<file path="src/rtl/pwm_pkg.sv">
// Shared types and defaults for the PWM generator/capture pair.
package pwm_pkg;
  typedef enum logic [1:0] {
    ACQUIRE = 2'd0,
    MEASURE = 2'd1,
    STUCK   = 2'd2
  } pwm_cap_state_t;

  localparam int PWM_LEVEL_W         = 8;
  localparam int PWM_PERIOD_DEFAULT  = 256;
  localparam int PWM_TIMEOUT_DEFAULT = 512;
  localparam int PWM_CNT_W           = 10;
endpackage

</file>
<file path="src/rtl/pwm_capture_sync_2ff.sv">
// Two-flop synchronizer for a single asynchronous input, synchronous active-high reset.
module sync_2ff (
  input  logic clk_i,
  input  logic rst_i,
  input  logic d_i,
  output logic q_o
);
  logic meta_q;
  logic sync_q;

  always_ff @(posedge clk_i) begin
    if (rst_i) begin
      meta_q <= 1'b0;
      sync_q <= 1'b0;
    end else begin
      meta_q <= d_i;
      sync_q <= meta_q;
    end
  end

  assign q_o = sync_q;
endmodule

</file>
<file path="src/rtl/pwm_capture.sv">
// Recovers the duty level of an asynchronous PWM line; constant lines are
// reported through a timeout as stuck-low (level 0) or stuck-high (level 255).
module pwm_capture
  import pwm_pkg::*;
#(
  parameter int PERIOD  = PWM_PERIOD_DEFAULT,
  parameter int TIMEOUT = PWM_TIMEOUT_DEFAULT
) (
  input  logic                   clk,
  input  logic                   reset,
  input  logic                   pwm_in,
  output logic [PWM_LEVEL_W-1:0] level,
  output logic                   valid,
  output logic                   period_ok,
  output logic                   stuck
);
  typedef logic [PWM_CNT_W-1:0] cnt_t;

  localparam cnt_t PERIOD_C  = cnt_t'(PERIOD);
  localparam cnt_t TIMEOUT_C = cnt_t'(TIMEOUT);

  function automatic cnt_t sat_inc(input cnt_t v, input logic en);
    if (en && (v != '1)) return v + cnt_t'(1);
    return v;
  endfunction

  function automatic logic [PWM_LEVEL_W-1:0] sat_level(input cnt_t v);
    if (v > cnt_t'(255)) return '1;
    return v[PWM_LEVEL_W-1:0];
  endfunction

  pwm_cap_state_t         state_q;
  cnt_t                   period_cnt_q, period_cnt_d;
  cnt_t                   high_cnt_q, high_cnt_d;
  logic                   pwm_s;
  logic                   pwm_d_q;
  logic                   rise;
  logic                   timeout;
  logic [PWM_LEVEL_W-1:0] level_q;
  logic                   valid_q;
  logic                   period_ok_q;
  logic                   stuck_q;

  sync_2ff u_sync (
    .clk_i (clk),
    .rst_i (reset),
    .d_i   (pwm_in),
    .q_o   (pwm_s)
  );

  assign rise    = pwm_s & ~pwm_d_q;
  assign timeout = (period_cnt_q == TIMEOUT_C) && !rise;

  // A rise always restarts the frame; a timeout restarts from zero so the
  // next timeout lands TIMEOUT+1 cycles later.
  always_comb begin
    period_cnt_d = sat_inc(period_cnt_q, 1'b1);
    high_cnt_d   = sat_inc(high_cnt_q, (state_q == MEASURE) && pwm_s);
    if (rise) begin
      period_cnt_d = cnt_t'(1);
      high_cnt_d   = cnt_t'(1);
    end else if (timeout) begin
      period_cnt_d = '0;
      high_cnt_d   = '0;
    end
  end

  always_ff @(posedge clk) begin
    if (reset) begin
      state_q      <= ACQUIRE;
      period_cnt_q <= '0;
      high_cnt_q   <= '0;
      pwm_d_q      <= 1'b0;
      level_q      <= '0;
      valid_q      <= 1'b0;
      period_ok_q  <= 1'b0;
      stuck_q      <= 1'b0;
    end else begin
      pwm_d_q      <= pwm_s;
      period_cnt_q <= period_cnt_d;
      high_cnt_q   <= high_cnt_d;
      valid_q      <= 1'b0;
      if (rise) begin
        state_q <= MEASURE;
        // Only a rise that closes a full frame yields a result.
        if (state_q == MEASURE) begin
          level_q     <= sat_level(high_cnt_q);
          period_ok_q <= (period_cnt_q == PERIOD_C);
          stuck_q     <= 1'b0;
          valid_q     <= 1'b1;
        end
      end else if (timeout) begin
        state_q     <= STUCK;
        level_q     <= pwm_s ? '1 : '0;
        period_ok_q <= 1'b0;
        stuck_q     <= 1'b1;
        valid_q     <= 1'b1;
      end
    end
  end

  assign level     = level_q;
  assign valid     = valid_q;
  assign period_ok = period_ok_q;
  assign stuck     = stuck_q;
endmodule

</file>
<file path="config.mk">
export PLATFORM = ihp-sg13g2
export DESIGN_NAME = pwm_capture
export DESIGN_NICKNAME = d
export VERILOG_FILES = /design/src/rtl/pwm_pkg.sv /design/src/rtl/pwm_capture_sync_2ff.sv /design/src/rtl/pwm_capture.sv
export SDC_FILE = /design/constraint.sdc
export NUM_CORES = 1
export LEC_CHECK = 0
export BUFFER_PORTS_ARGS = -buffer_cell sg13g2_buf_2
export CELL_PAD_IN_SITES_DETAIL_PLACEMENT = 0
export CELL_PAD_IN_SITES_GLOBAL_PLACEMENT = 1
export CORE_MARGIN = 20
export CORE_UTILIZATION = 50
export DETAILED_ROUTE_END_ITERATION = 8
export MAX_ROUTING_LAYER = Metal4
export PLACE_DENSITY_LB_ADDON = 0.08
export SETUP_SLACK_MARGIN = 0.2
export SLEW_MARGIN = 20
export SYNTH_ARGS = -nofsm -noshare
export SYNTH_HDL_FRONTEND = slang
export SYNTH_SLANG_ARGS = --single-unit
</file>
<file path="constraint.sdc">
create_clock -name clk -period 1.65 [get_ports clk]
set_input_delay 0.165 -clock clk [delete_from_list [all_inputs] [get_ports clk]]
set_output_delay 0.165 -clock clk [all_outputs]
set_load 0.02 [all_outputs]
</file>
Word-level counts from Yosys, hierarchy flattened:

Index checks and enable logic that the tools add are counted.

* register bits after elaboration: 36
* latch bits: 0
* memory bits (writable): 0
* memory bits (read-only): 0
* output and inout bits: 11
* logic and storage cells: 65
* memories kept: 0

* add/sub/neg operators: 2
* multiply operators: 0
* divide/modulo/power cells: 0
* $lt $le $gt $ge: 1
* equal/unequal tests: 6
* shifts and indexed selects: 0
* mux-type cells: 31
* bitwise logic cells: 2
* reduce and logical (&&, ||, !) cells: 10

Operator list (number)
* $mux W8: 6
* $mux W1: 23
* $add A10 B1 Y10 const B: 2
* $mux W10: 2
* $ne A10 B10 Y1 const B: 2
* $eq A10 B10 Y1 const B: 1
* $eq A10 B9 Y1 const B: 1
* $gt A10 B8 Y1 const B: 1
* $reduce_bool A3 Y1: 2
* $logic_and A1 B1 Y1: 3
* $reduce_or A3 Y1: 1
* $eq A2 B1 Y1 const B: 1
* $ne A2 B1 Y1 const B: 1
* $reduce_and A2 Y1: 1
* $reduce_bool A2 Y1: 1
* $reduce_or A2 Y1: 1
* $and A1 B1 Y1: 1
* $logic_not A1 Y1: 1
* $not A1 Y1: 1

Longest topological paths before layout:

Gate-level depths: netlist of run 1.

* word-level depth: 8
* mapped depth: 6
* depth with buffers taken out: 4

Modules after synthesis:

A second synthesis of run 1 with hierarchy kept.

* cells, all modules: 188
* area total of the unflattened synthesis: 3202.4 µm²

By module, submodules not included
* pwm_capture: instances 1, cells an instance 183, area each 3079.0 µm², seq. area each 1665.6 µm²
* sync_2ff: instances 1, cells an instance 5, area each 123.4 µm², seq. area each 98.0 µm²

Worst setup path before layout of run 1:

No wires, ideal clock.

* kind: reg-to-reg
* from: register period_cnt_q[1]
* to: register period_cnt_q[8]
* setup time: 138 ps
* data arrival time: 792 ps
* path slack: 720 ps
* cell stages (with the launch flop): 5
* path buffers: 0
* path through: dfrbpq_1 -> nand3_1 -> nor3_2 -> nand3_1 -> a221oi_1

* cells in the longest elaborated chain, start to end: 3

RTL lines
* start: declaration: RTL line pwm_capture.sv:33 `cnt_t period_cnt_q, period_cnt_d;`
* start signal: assignment: RTL line pwm_capture.sv:80 `period_cnt_q <= period_cnt_d;`
* parallel branches: the longest is 3 deep, another holds $add A10 B1 Y10

Several ways; the timed one is not identified. The select of a mux whose other input is x is not followed.
A chain may end at the register's enable or synchronous reset.

Worst setup path after layout of run 1:

* from: register period_cnt_q[1]
* to: register level_q[2], in the netlist level[2]

* cells in the longest elaborated chain, start to end: 4

RTL lines
* $eq A10 B10 Y1: RTL line pwm_capture.sv:52 `assign timeout = (period_cnt_q == TIMEOUT_C) && !rise;`
* $logic_and A1 B1 Y1: RTL line pwm_capture.sv:52
* $reduce_bool A2 Y1 (no line)
* $reduce_and A2 Y1 (no line)
* end signal: assignment: RTL line pwm_capture.sv:87 `level_q <= sat_level(high_cnt_q);`
* end signal: assignment: RTL line pwm_capture.sv:94 `level_q <= pwm_s ? '1 : '0;`
* end: declaration: RTL line pwm_capture.sv:39 `logic [PWM_LEVEL_W-1:0] level_q;`

Every way passes these cells.

==> results of run 1 <==
cells in the final DEF, fill, tap and decap left out:
cell	count
sg13g2_inv_1	10
sg13g2_a21o_1	1
sg13g2_nor2b_1	10
sg13g2_mux2_1	1
sg13g2_nor4_1	1
sg13g2_tiehi	36
sg13g2_or3_1	3
sg13g2_nand2_1	9
sg13g2_nand2b_1	3
sg13g2_buf_4	9
sg13g2_buf_2	13
sg13g2_nor3_2	2
sg13g2_a221oi_1	1
sg13g2_and3_1	1
sg13g2_nor2_1	16
sg13g2_nor3_1	8
sg13g2_and4_1	5
sg13g2_nand3b_1	1
sg13g2_a21oi_1	24
sg13g2_nor2_2	1
sg13g2_nor4_2	3
sg13g2_buf_1	5
sg13g2_nand2_2	1
sg13g2_nand4_1	8
sg13g2_o21ai_1	13
sg13g2_nor2b_2	1
sg13g2_or2_2	1
sg13g2_dfrbpq_1	36
sg13g2_and2_1	6
sg13g2_nand3_1	18
worst min path at each step:
stage          cells past startpoint  slack (ps)       endpoint          start
6_report                           2          90  u_sync.meta_q         pwm_in
2_1_floorplan                      1         250     u_sync.q_o  u_sync.meta_q
3_3_place_gp                       1         250     u_sync.q_o  u_sync.meta_q
5_1_grt                            2          80  u_sync.meta_q         pwm_in
4_1_cts                            2          80  u_sync.meta_q         pwm_in
3_5_place_dp                       1         250     u_sync.q_o  u_sync.meta_q
kinds of logic (layout without fill, tap and decap cells):
group,count (synthesis),after routing,synth area share
AOI/OAI and AO/OA,39,39,0.112
buffers and inverters,13,37,0.0381
DFF,36,36,0.544
muxes,1,1,0.00560
other,1,36,0.00224
and+or+nand+nor,98,98,0.298
worst max-delay path, delay by kind of cell (launching register included):
family / cells / cell delay, ps
flip-flops: 1 / 220
buffers and inverters: 2 / 360
AND/OR/NAND/NOR: 3 / 470
AO/OA/AOI/OAI: 1 / 60
metrics by stage:
| step | utilization | area (um^2) | cells |
|---|---|---|---|
| global placement | 0.587 | 3560 | 234 |
| detailed placement | 0.587 | 3560 | 234 |
| CTS | 0.613 | 3710 | 247 |
| finish | 0.613 | 3710 | 247 |
| floorplan | - | 3500 | 223 |
| global route | 0.613 | 3710 | 247 |
Yosys cell counts (3+ instances only):
master,number
sg13g2_a21oi_1,24
sg13g2_and2_1,6
sg13g2_and4_1,5
sg13g2_buf_4,3
sg13g2_dfrbpq_1,36
sg13g2_inv_1,6
sg13g2_nand2_1,9
sg13g2_nand2b_1,3
sg13g2_nand3_1,18
sg13g2_nand4_1,8
sg13g2_nor2_1,16
sg13g2_nor2b_1,10
sg13g2_nor3_1,8
sg13g2_nor4_2,3
sg13g2_o21ai_1,13
sg13g2_or3_1,3
power groups by stage:
| stage | Sequential [uW] | Combinational (uW) | Clock [uW] |
|---|---|---|---|
| 2_1_floorplan | 1210 | 39.8 | 0 |
| 3_3_place_gp | 1210 | 45.8 | 0 |
| 3_5_place_dp | 1210 | 46.1 | 0 |
| 4_1_cts | 1200 | 46.3 | 418 |
| 5_1_grt | 1200 | 55.0 | 453 |
| 6_report | 1200 | 47.9 | 405 |
final cells by class:
cell class	count	area, um^2	area share
tie cells	36	261	0.0704
clock inverters	4	21.8	0.00587
flip-flops and latches	36	1760	0.475
repair buffers	18	154	0.0415
clock buffers	9	131	0.0352
inverters	6	32.7	0.00880
multi-input cells	138	1350	0.363
sequential cells by signal, indices dropped and copies added, names as in the netlist:
name,count
u_sync.meta_q,1
level,8
stuck,1
high_cnt_q,10
state_q,2
period_ok,1
period_cnt_q,10
u_sync.q_o,1
pwm_d_q,1
valid,1
per-layer routing:
metal	up-vias	share of wire
Metal4	0	0.0063
Metal2	650	0.53
Metal1	778	-
Metal3	13	0.47
Metal5	-	0
==> impl_metrics.env, run 1 <==
export IMPL_clock_latency_ps=220
export IMPL_worstRegToRegCells=6
export IMPL_slew_violations=0
export IMPL_ys_ff_latch=36
export IMPL_gp_congestion=0.553
export IMPL_clkPwrFrac=0.246
export IMPL_critical_path_arrival_ps=1340
export IMPL_grt_pass1_vias=1494
export IMPL_place_detailed_hpwl_um=3750
export IMPL_hp_class="in -> reg"
export IMPL_routed_length_per_instance_um=20.0
export IMPL_path_clk_slew_ps=40
export IMPL_synthToLayoutAreaGrowth_pct=14.5
export IMPL_critPathKind="reg -> reg"
export IMPL_power_net_switching_uw=238
export IMPL_vias=1441
export IMPL_effective_utilization_at_floorplan=0.535
export IMPL_global_route_usage_total=0.0725
export IMPL_cts_made_buffers=9
export IMPL_synth_sequential_area_ratio=0.544
export IMPL_drt_vias_per_instance=5.83
export IMPL_synth_area_leaders="sg13g2_dfrbpq_1 (54%), sg13g2_a21oi_1 (6.7%), sg13g2_nand3_1 (5.0%)"
export IMPL_relative_contribution_of_combinational_cells_to_total_power=0.029
export IMPL_fin_total_pwr_uw=1650
export IMPL_internal_power_uw=1410
export IMPL_fin_nets=248
export IMPL_post_route_cells_drive_above_1_share=0.126
export IMPL_worst_setup_path_end_kind="register"
export IMPL_tap_cells=0
export IMPL_placement_setup_slack_ps=418
export IMPL_cts_htree_levels=3
export IMPL_clock_skew_final_ps=6.77
export IMPL_cts_repair_resize_count=0
export IMPL_path_cells="nor4_2 -> nand4_1 -> buf_1 -> buf_1 -> nand3_1 -> o21ai_1"
export IMPL_fp_dieH_um=121
export IMPL_crit_slowest_cell="sg13g2_dfrbpq_1"
export IMPL_die_area_um2=14500
export IMPL_drt_pre_antenna_iters=4
export IMPL_worst_path_largest_cell_delay_ps=220
export IMPL_totalWireLength_um=4950
export IMPL_groute_layer_metal3_usage=0.0854
export IMPL_antenna_found_initial=0
export IMPL_synthesis_area_um2=3240
export IMPL_crit_end="level[2]"
export IMPL_timing_final_crit_share=0.757
export IMPL_row_count=20
export IMPL_finalCriticalPeriod_ps=1250
export IMPL_filler_cell_count=324
export IMPL_global_routing_usage_on_metal4=0
export IMPL_dominantRegCellSynth="sg13g2_dfrbpq_1"
export IMPL_yosys_area_top_type_share=0.544
export IMPL_cts_tree="built"
export IMPL_fanout_violations=0
export IMPL_path_max_fanout=8
export IMPL_worst_path_most_repeated_cell="sg13g2_buf_1"
export IMPL_metal4RoutedLength_um=31
export IMPL_cts_root_buffer="sg13g2_buf_4"
export IMPL_r2r_end="level[2]"
export IMPL_wl_metal2_um=2610
export IMPL_setup_violations=0
export IMPL_postCtsHoldBufs=0
export IMPL_grt_first_pass_wirelength_um=8380
export IMPL_switching_share=0.144
export IMPL_fmaxAchievable_mhz=801
export IMPL_startpoint="period_cnt_q[1]"
export IMPL_core_um2=6060
export IMPL_grt_setup_unrepaired="no"
export IMPL_number_of_buffers_added_for_setup_after_cts=0
export IMPL_grt_max_degree=9
export IMPL_post_synth_inst_count=188
export IMPL_floorplan_die_width_um=121
export IMPL_max_slew_margin_rel=0.835
export IMPL_cts_sinks=36
export IMPL_antennaDiodeCount=0
export IMPL_slew_worst_pin_ps=413
export IMPL_post_synth_top_area_cell="sg13g2_dfrbpq_1"
export IMPL_syn_mean_instance_area_um2=17.2
export IMPL_worst_ir_drop_on_vdd_v=0.00259
export IMPL_drc=0
export IMPL_port_buffers=13
export IMPL_yosysWarningCount=1
export IMPL_clock_path_buffers=2
export IMPL_drt_iter0_markers=73
export IMPL_whs_ps=93.5
export IMPL_grt_ovfl_total=0
export IMPL_finalWorstSetupSlack_ps=401
export IMPL_status="completed"
export IMPL_power_density_nw_per_um2=445
export IMPL_global_route_track_usage_on_metal2=0.128
export IMPL_startpoint_type="register"
export IMPL_timing_max_cap_violations=0
export IMPL_antenna_left=0
export IMPL_grt_busiest_layer="Metal2"
export IMPL_boundary_pins=14
export IMPL_yosys_cell_types_count=31
export IMPL_p_leak_uw=0.160
export IMPL_setup_total_negative_slack_ps=0
export IMPL_seq_power_share=0.725
export IMPL_route_metal3_wl_um=2300
export IMPL_timing_critical_path_required_ps=1740
export IMPL_worstReg2RegStart="period_cnt_q[1]"
export IMPL_reg2reg_slack_ps=400
export IMPL_final_hold_violating_endpoints=0
No activity file was read; power rests on OpenSTA's default activity.
==> run 2, diff against run 1 <==
- CORE_UTILIZATION: 50 -> 43
- clock period: 1.65 -> 1.1 ns (I/O delays scaled with it)
==> impl_metrics.env, run 2 (synthesis gave the netlist of run 1 again) <==
export IMPL_max_slew_margin_rel=0.910
export IMPL_cts_root_buffer="sg13g2_buf_4"
export IMPL_dpl_instance_area_um2=3690
export IMPL_path_cells="nor4_2 -> and4_1 -> o21ai_1 -> buf_2 -> o21ai_1"
export IMPL_setup_total_negative_slack_ps=0
export IMPL_drt_pre_antenna_iters=4
export IMPL_port_buffers=13
export IMPL_slew_violations=0
export IMPL_startpoint_type="register"
export IMPL_seq_power_share=0.700
export IMPL_final_common_cell="sg13g2_tiehi"
export IMPL_switching_share=0.156
export IMPL_global_route_usage_total=0.0743
export IMPL_wl_metal2_um=3610
export IMPL_cts_sinks=36
export IMPL_finalCriticalPeriod_ps=1020
export IMPL_path_max_fanout=8
export IMPL_p_leak_uw=0.200
export IMPL_tap_cells=0
export IMPL_clkPwrFrac=0.261
export IMPL_postLayoutCoreUtil=0.595
export IMPL_power_density_nw_per_um2=601
export IMPL_grt_ovfl_total=0
export IMPL_internal_power_uw=2170
export IMPL_critPathBufInv=1
export IMPL_fin_total_pwr_uw=2570
export IMPL_totalWireLength_um=6090
export IMPL_clock_path_buffers=2
export IMPL_cts_htree_levels=3
export IMPL_finish_instance_area_um2=4270
export IMPL_power_net_switching_uw=401
export IMPL_setup_violations=0
export IMPL_drc=0
export IMPL_gp_congestion=0.582
export IMPL_route_metal3_wl_um=2250
export IMPL_final_hold_violating_endpoints=0
export IMPL_fmaxAchievable_mhz=982
export IMPL_die_area_um2=16100
export IMPL_drt_iter0_markers=79
export IMPL_hp_class="in -> reg"
export IMPL_relative_contribution_of_combinational_cells_to_total_power=0.039
export IMPL_fanout_violations=0
export IMPL_place_detailed_hpwl_um=4200
export IMPL_synthToLayoutAreaGrowth_pct=31.8
export IMPL_antenna_left=0
export IMPL_cts_tree="built"
export IMPL_floorplan_die_width_um=127
export IMPL_antenna_found_initial=0
export IMPL_antennaDiodeCount=0
export IMPL_ff_latch_area_um2=1780
export IMPL_grt_max_degree=9
export IMPL_slew_worst_pin_ps=226
export IMPL_timing_max_cap_violations=0
export IMPL_effective_utilization_at_floorplan=0.451
export IMPL_multi_input_combinational_cell_area_um2=1500
export IMPL_critical_path_arrival_ps=1110
export IMPL_filler_cell_count=401
export IMPL_worst_setup_path_end_kind="register"
export IMPL_drt_vias_per_instance=5.68
export IMPL_cts_made_buffers=9
export IMPL_worst_ir_drop_on_vdd_v=0.00606
export IMPL_worst_path_largest_cell_delay_ps=210
export IMPL_grt_first_pass_wirelength_um=9390
export IMPL_worst_path_most_repeated_cell="sg13g2_o21ai_1"
export IMPL_grt_setup_unrepaired="yes"
export IMPL_timing_critical_path_required_ps=1190
export IMPL_grt_pass1_vias=1538
export IMPL_core_um2=7190
export IMPL_vias=1618
export IMPL_boundary_pins=14
export IMPL_timing_final_crit_share=0.926
export IMPL_fin_nets=283
export IMPL_leading_cell_types_in_the_layout_fill_and_taps_excluded="sg13g2_tiehi (36), sg13g2_buf_1 (29), sg13g2_dfrbpq_1 (25)"
export IMPL_fp_dieH_um=127
export IMPL_clock_skew_final_ps=8.28
export IMPL_path_clk_slew_ps=50
export IMPL_clock_latency_ps=230
export IMPL_critical_path_top_delay_family="simple AND/OR/NAND/NOR gates"
export IMPL_crit_slowest_cell="sg13g2_dfrbpq_2"
export IMPL_post_route_cells_drive_above_1_share=0.288
export IMPL_status="completed"
export IMPL_critPathKind="reg -> reg"
export IMPL_row_count=22
export IMPL_metal4RoutedLength_um=238
export IMPL_routed_length_per_instance_um=21.4
==> run 2: cell types whose count changed in the layout (fill, tap and decap cells not counted), sizes merged <==
| cell | before | now |
|---|---|---|
| buf | 27 | 65 |
==> run 2: cell type report <==
| class | instances | area share |
|---|---|---|
| timing repair buffer | 53 | 0.122 |
| multi-input combinational | 138 | 0.351 |
| clock inverter | 4 | 0.00509 |
| clock buffer | 12 | 0.0357 |
| sequential | 36 | 0.417 |
| tie | 36 | 0.0611 |
| inverter | 6 | 0.00764 |
==> run 2: what timing repair did <==
| item | in CTS | in global routing |
|---|---|---|
| setup endpoints to repair | 32 | 33 |
| setup buffers | 22 | 3 |
| pin swaps | 32 | 13 |
| hold buffers | 0 | 0 |
| gates resized for setup | 28 | 12 |
==> run 2: worst paths after layout <==
kind / start / endpoint / slack [ps] / cells after the start
hold / removal: pwm_in / u_sync.meta_q / 30 / 2
setup / recovery: period_cnt_q[1] / level[4] / 80 / 5
setup reg to reg: period_cnt_q[1] / level[4] / 80 / 5
hold reg to reg: u_sync.meta_q / u_sync.q_o / 270 / 1
==> run 2: routing by layer <==
metal / up-vias / track usage / share of wire
Metal5: - / - / 0
Metal3: 53 / 0.0687 / 0.37
Metal2: 710 / 0.156 / 0.59
Metal4: 0 / 0 / 0.039
Metal1: 855 / - / -
==> run 2: power groups by stage <==
stage / combinational [uW] / clock (uW) / sequential, uW
6_report: 101 / 670 / 1800
5_1_grt: 113 / 732 / 1800
4_1_cts: 93.2 / 685 / 1800
3_5_place_dp: 81.7 / 0 / 1820
3_3_place_gp: 81.0 / 0 / 1820
2_1_floorplan: 59.4 / 0 / 1810
==> run 2: through the flow <==
| step | setup slack, ps | cells | hold slack (ps) |
|---|---|---|---|
| floorplan | 189 | 223 | 200 |
| global placement | 67.3 | 244 | 257 |
| detailed placement | 43.9 | 244 | 256 |
| CTS | 94.4 | 282 | 22.4 |
| global route | 5.84 | 285 | 15.3 |
| finish | 81.6 | 285 | 27.8 |
==> run 3, diff against run 2 <==
- SYNTH_HIERARCHICAL: unset -> 1
==> impl_metrics.env, run 3 <==
export IMPL_multi_input_combinational_cell_area_um2=1470
export IMPL_synth_top_cells_by_count="sg13g2_dfrbpq_1 (36), sg13g2_nor2_1 (25), sg13g2_a21oi_1 (20)"
export IMPL_setup_violations=0
export IMPL_fp_dieH_um=126
export IMPL_yosysWarningCount=4
export IMPL_place_detailed_hpwl_um=3980
export IMPL_dominantRegCellSynth="sg13g2_dfrbpq_1"
export IMPL_drc=0
export IMPL_row_count=22
export IMPL_ys_ff_latch=36
export IMPL_yosys_cell_types_count=26
export IMPL_grt_max_degree=9
export IMPL_max_slew_margin_rel=0.934
export IMPL_yosysMostFrequentCell="sg13g2_dfrbpq_1"
export IMPL_finalCriticalPeriod_ps=991
export IMPL_grt_first_pass_wirelength_um=9170
export IMPL_worstRegToRegCells=6
export IMPL_placed_cells_incl_taps=244
export IMPL_totalWireLength_um=5550
export IMPL_gp_congestion=0.569
export IMPL_tap_cells=0
export IMPL_leading_cell_types_in_the_layout_fill_and_taps_excluded="sg13g2_tiehi (36), sg13g2_buf_1 (30), sg13g2_nor2_1 (23), sg13g2_dfrbpq_1 (23), sg13g2_buf_2 (19)"
export IMPL_antennaDiodeCount=0
export IMPL_floorplan_die_width_um=126
export IMPL_fmaxAchievable_mhz=1010
export IMPL_drt_pre_antenna_iters=4
export IMPL_fin_nets=282
export IMPL_final_instance_count_excl_fill=284
export IMPL_timing_critical_path_required_ps=1200
export IMPL_ff_latch_area_um2=1790
export IMPL_timing_max_cap_violations=0
export IMPL_clock_latency_ps=230
export IMPL_grt_ovfl_total=0
export IMPL_placement_setup_slack_ps=-16.6
export IMPL_yosys_area_top_type_share=0.551
export IMPL_crit_end="high_cnt_q[5]"
export IMPL_startpoint_type="register"
export IMPL_routed_length_per_instance_um=19.5
export IMPL_finalWorstSetupSlack_ps=109
export IMPL_effective_utilization_at_floorplan=0.448
export IMPL_cts_sinks=36
export IMPL_cts_made_buffers=9
export IMPL_synthesis_area_um2=3200
export IMPL_worst_path_largest_cell_delay_ps=200
export IMPL_status="completed"
export IMPL_grt_setup_unrepaired="yes"
export IMPL_final_hold_violating_endpoints=0
export IMPL_clock_path_buffers=2
export IMPL_drt_iter0_markers=112
export IMPL_synth_area_leaders="sg13g2_dfrbpq_1 (55%), sg13g2_a21oi_1 (5.7%), sg13g2_nor2_1 (5.7%)"
export IMPL_cts_htree_levels=3
export IMPL_port_buffers=13
export IMPL_whs_ps=30.9
export IMPL_antenna_left=0
export IMPL_synth_sequential_area_ratio=0.551
export IMPL_slew_worst_pin_ps=165
export IMPL_vias=1498
export IMPL_worst_setup_path_end_kind="register"
export IMPL_boundary_pins=14
export IMPL_worstReg2RegStart="period_cnt_q[1]"
export IMPL_worst_ir_drop_on_vdd_v=0.00311
export IMPL_grt_pass1_vias=1594
export IMPL_core_um2=7150
export IMPL_path_clk_slew_ps=40
export IMPL_reg2reg_slack_ps=110
export IMPL_startpoint="period_cnt_q[1]"
export IMPL_hp_class="in -> reg"
export IMPL_final_common_cell="sg13g2_tiehi"
export IMPL_fanout_violations=0
export IMPL_cts_tree="built"
export IMPL_cts_root_buffer="sg13g2_buf_4"
export IMPL_global_route_usage_total=0.0733
export IMPL_synthToLayoutAreaGrowth_pct=31.4
export IMPL_crit_slowest_cell="sg13g2_dfrbpq_2"
export IMPL_power_density_nw_per_um2=607
export IMPL_post_synth_top_area_cell="sg13g2_dfrbpq_1"
export IMPL_post_synth_inst_count=188
export IMPL_path_max_fanout=6
export IMPL_filler_cell_count=394
export IMPL_drt_vias_per_instance=5.27
export IMPL_post_route_cells_drive_above_1_share=0.264
export IMPL_antenna_found_initial=0
export IMPL_die_area_um2=16000
export IMPL_r2r_end="high_cnt_q[5]"
export IMPL_p_leak_uw=0.201
export IMPL_path_cells="nor4_2 -> nand4_1 -> buf_2 -> nand2_2 -> buf_8 -> a21oi_2"
export IMPL_syn_mean_instance_area_um2=17.0
export IMPL_slew_violations=0
export IMPL_timing_final_crit_share=0.901
export IMPL_critPathKind="reg -> reg"
export IMPL_clock_skew_final_ps=3.83
export IMPL_critical_path_arrival_ps=1100
run 3: cell count changes after synthesis, moves of 2 or more:
| cell | previous run | this run |
|---|---|---|
| sg13g2_nor2_1 | 16 | 25 |
| sg13g2_nor3_1 | 8 | 17 |
| sg13g2_and4_1 | 5 | 8 |
| sg13g2_inv_1 | 6 | 4 |
| sg13g2_o21ai_1 | 13 | 11 |
| sg13g2_nor2b_1 | 10 | 12 |
| sg13g2_nand3_1 | 18 | 13 |
| sg13g2_nand4_1 | 8 | 6 |
| sg13g2_a21oi_1 | 24 | 20 |
run 3: report_power, final:
group | internal, uW | switching [uW] | total (uW)
combinational | 42.6 | 62.1 | 105
sequential | 1790 | 10.1 | 1800
clock | 341 | 309 | 650
run 3: how the worst min path moves through the flow:
stage,from,end,slack (ps),depth (start not counted)
final,pwm_in,u_sync/meta_q,30,2
after global routing,pwm_in,u_sync/meta_q,0.3,2
after CTS,pwm_in,u_sync/meta_q,20,2
after detailed placement,u_sync/meta_q,u_sync/q_o,250,1
after global placement,u_sync/meta_q,u_sync/q_o,250,1
after floorplan,reset,period_ok,160,1
run 3: repair_timing:
action,in CTS,in global routing
gates resized for setup,20,7
pin swaps,18,9
endpoints found under the setup margin,30,32
setup buffers,16,8
gates cloned,0,0
hold buffers,0,0
run 3: area by class of cell:
cell class / count / area share
Tie cell: 36 / 0.0621
Clock buffer: 12 / 0.0362
Multi-Input combinational cell: 140 / 0.350
Sequential cell: 36 / 0.425
Inverter: 4 / 0.00517
Clock inverter: 4 / 0.00517
Timing Repair Buffer: 52 / 0.117
run 3: critical path, delay by kind of cell (launching register included):
kind / cells / cell delay (ps)
and+or+nand+nor: 3 / 410
DFF: 1 / 200
AOI/OAI and AO/OA: 1 / 30
buffers and inverters: 2 / 230
run 3: logic make-up after synthesis:
kind of cell    share of synthesized area
simple gates                        0.321
flops                               0.551
compound gates                     0.0878
buf+inv                            0.0306
other cells                       0.00453
mux                               0.00567
run 3: through the flow:
| step | utilization | total power [uW] | area [um^2] | setup TNS, ps |
|---|---|---|---|---|
| after floorplan | - | 1870 | 3520 | 0 |
| after global placement | 0.518 | 1890 | 3700 | 0 |
| after detailed placement | 0.518 | 1900 | 3700 | -16.6 |
| after CTS | 0.575 | 2570 | 4110 | 0 |
| after global routing | 0.589 | 2640 | 4210 | 0 |
| final | 0.589 | 2550 | 4210 | 0 |
run 3: per-layer routing:
layer | routed length (um) | share of wire | global-route usage
Metal2 | 3090 | 0.56 | 0.137
Metal3 | 2370 | 0.43 | 0.0804
Metal4 | 94 | 0.017 | 0
Metal5 | 0 | 0 | -
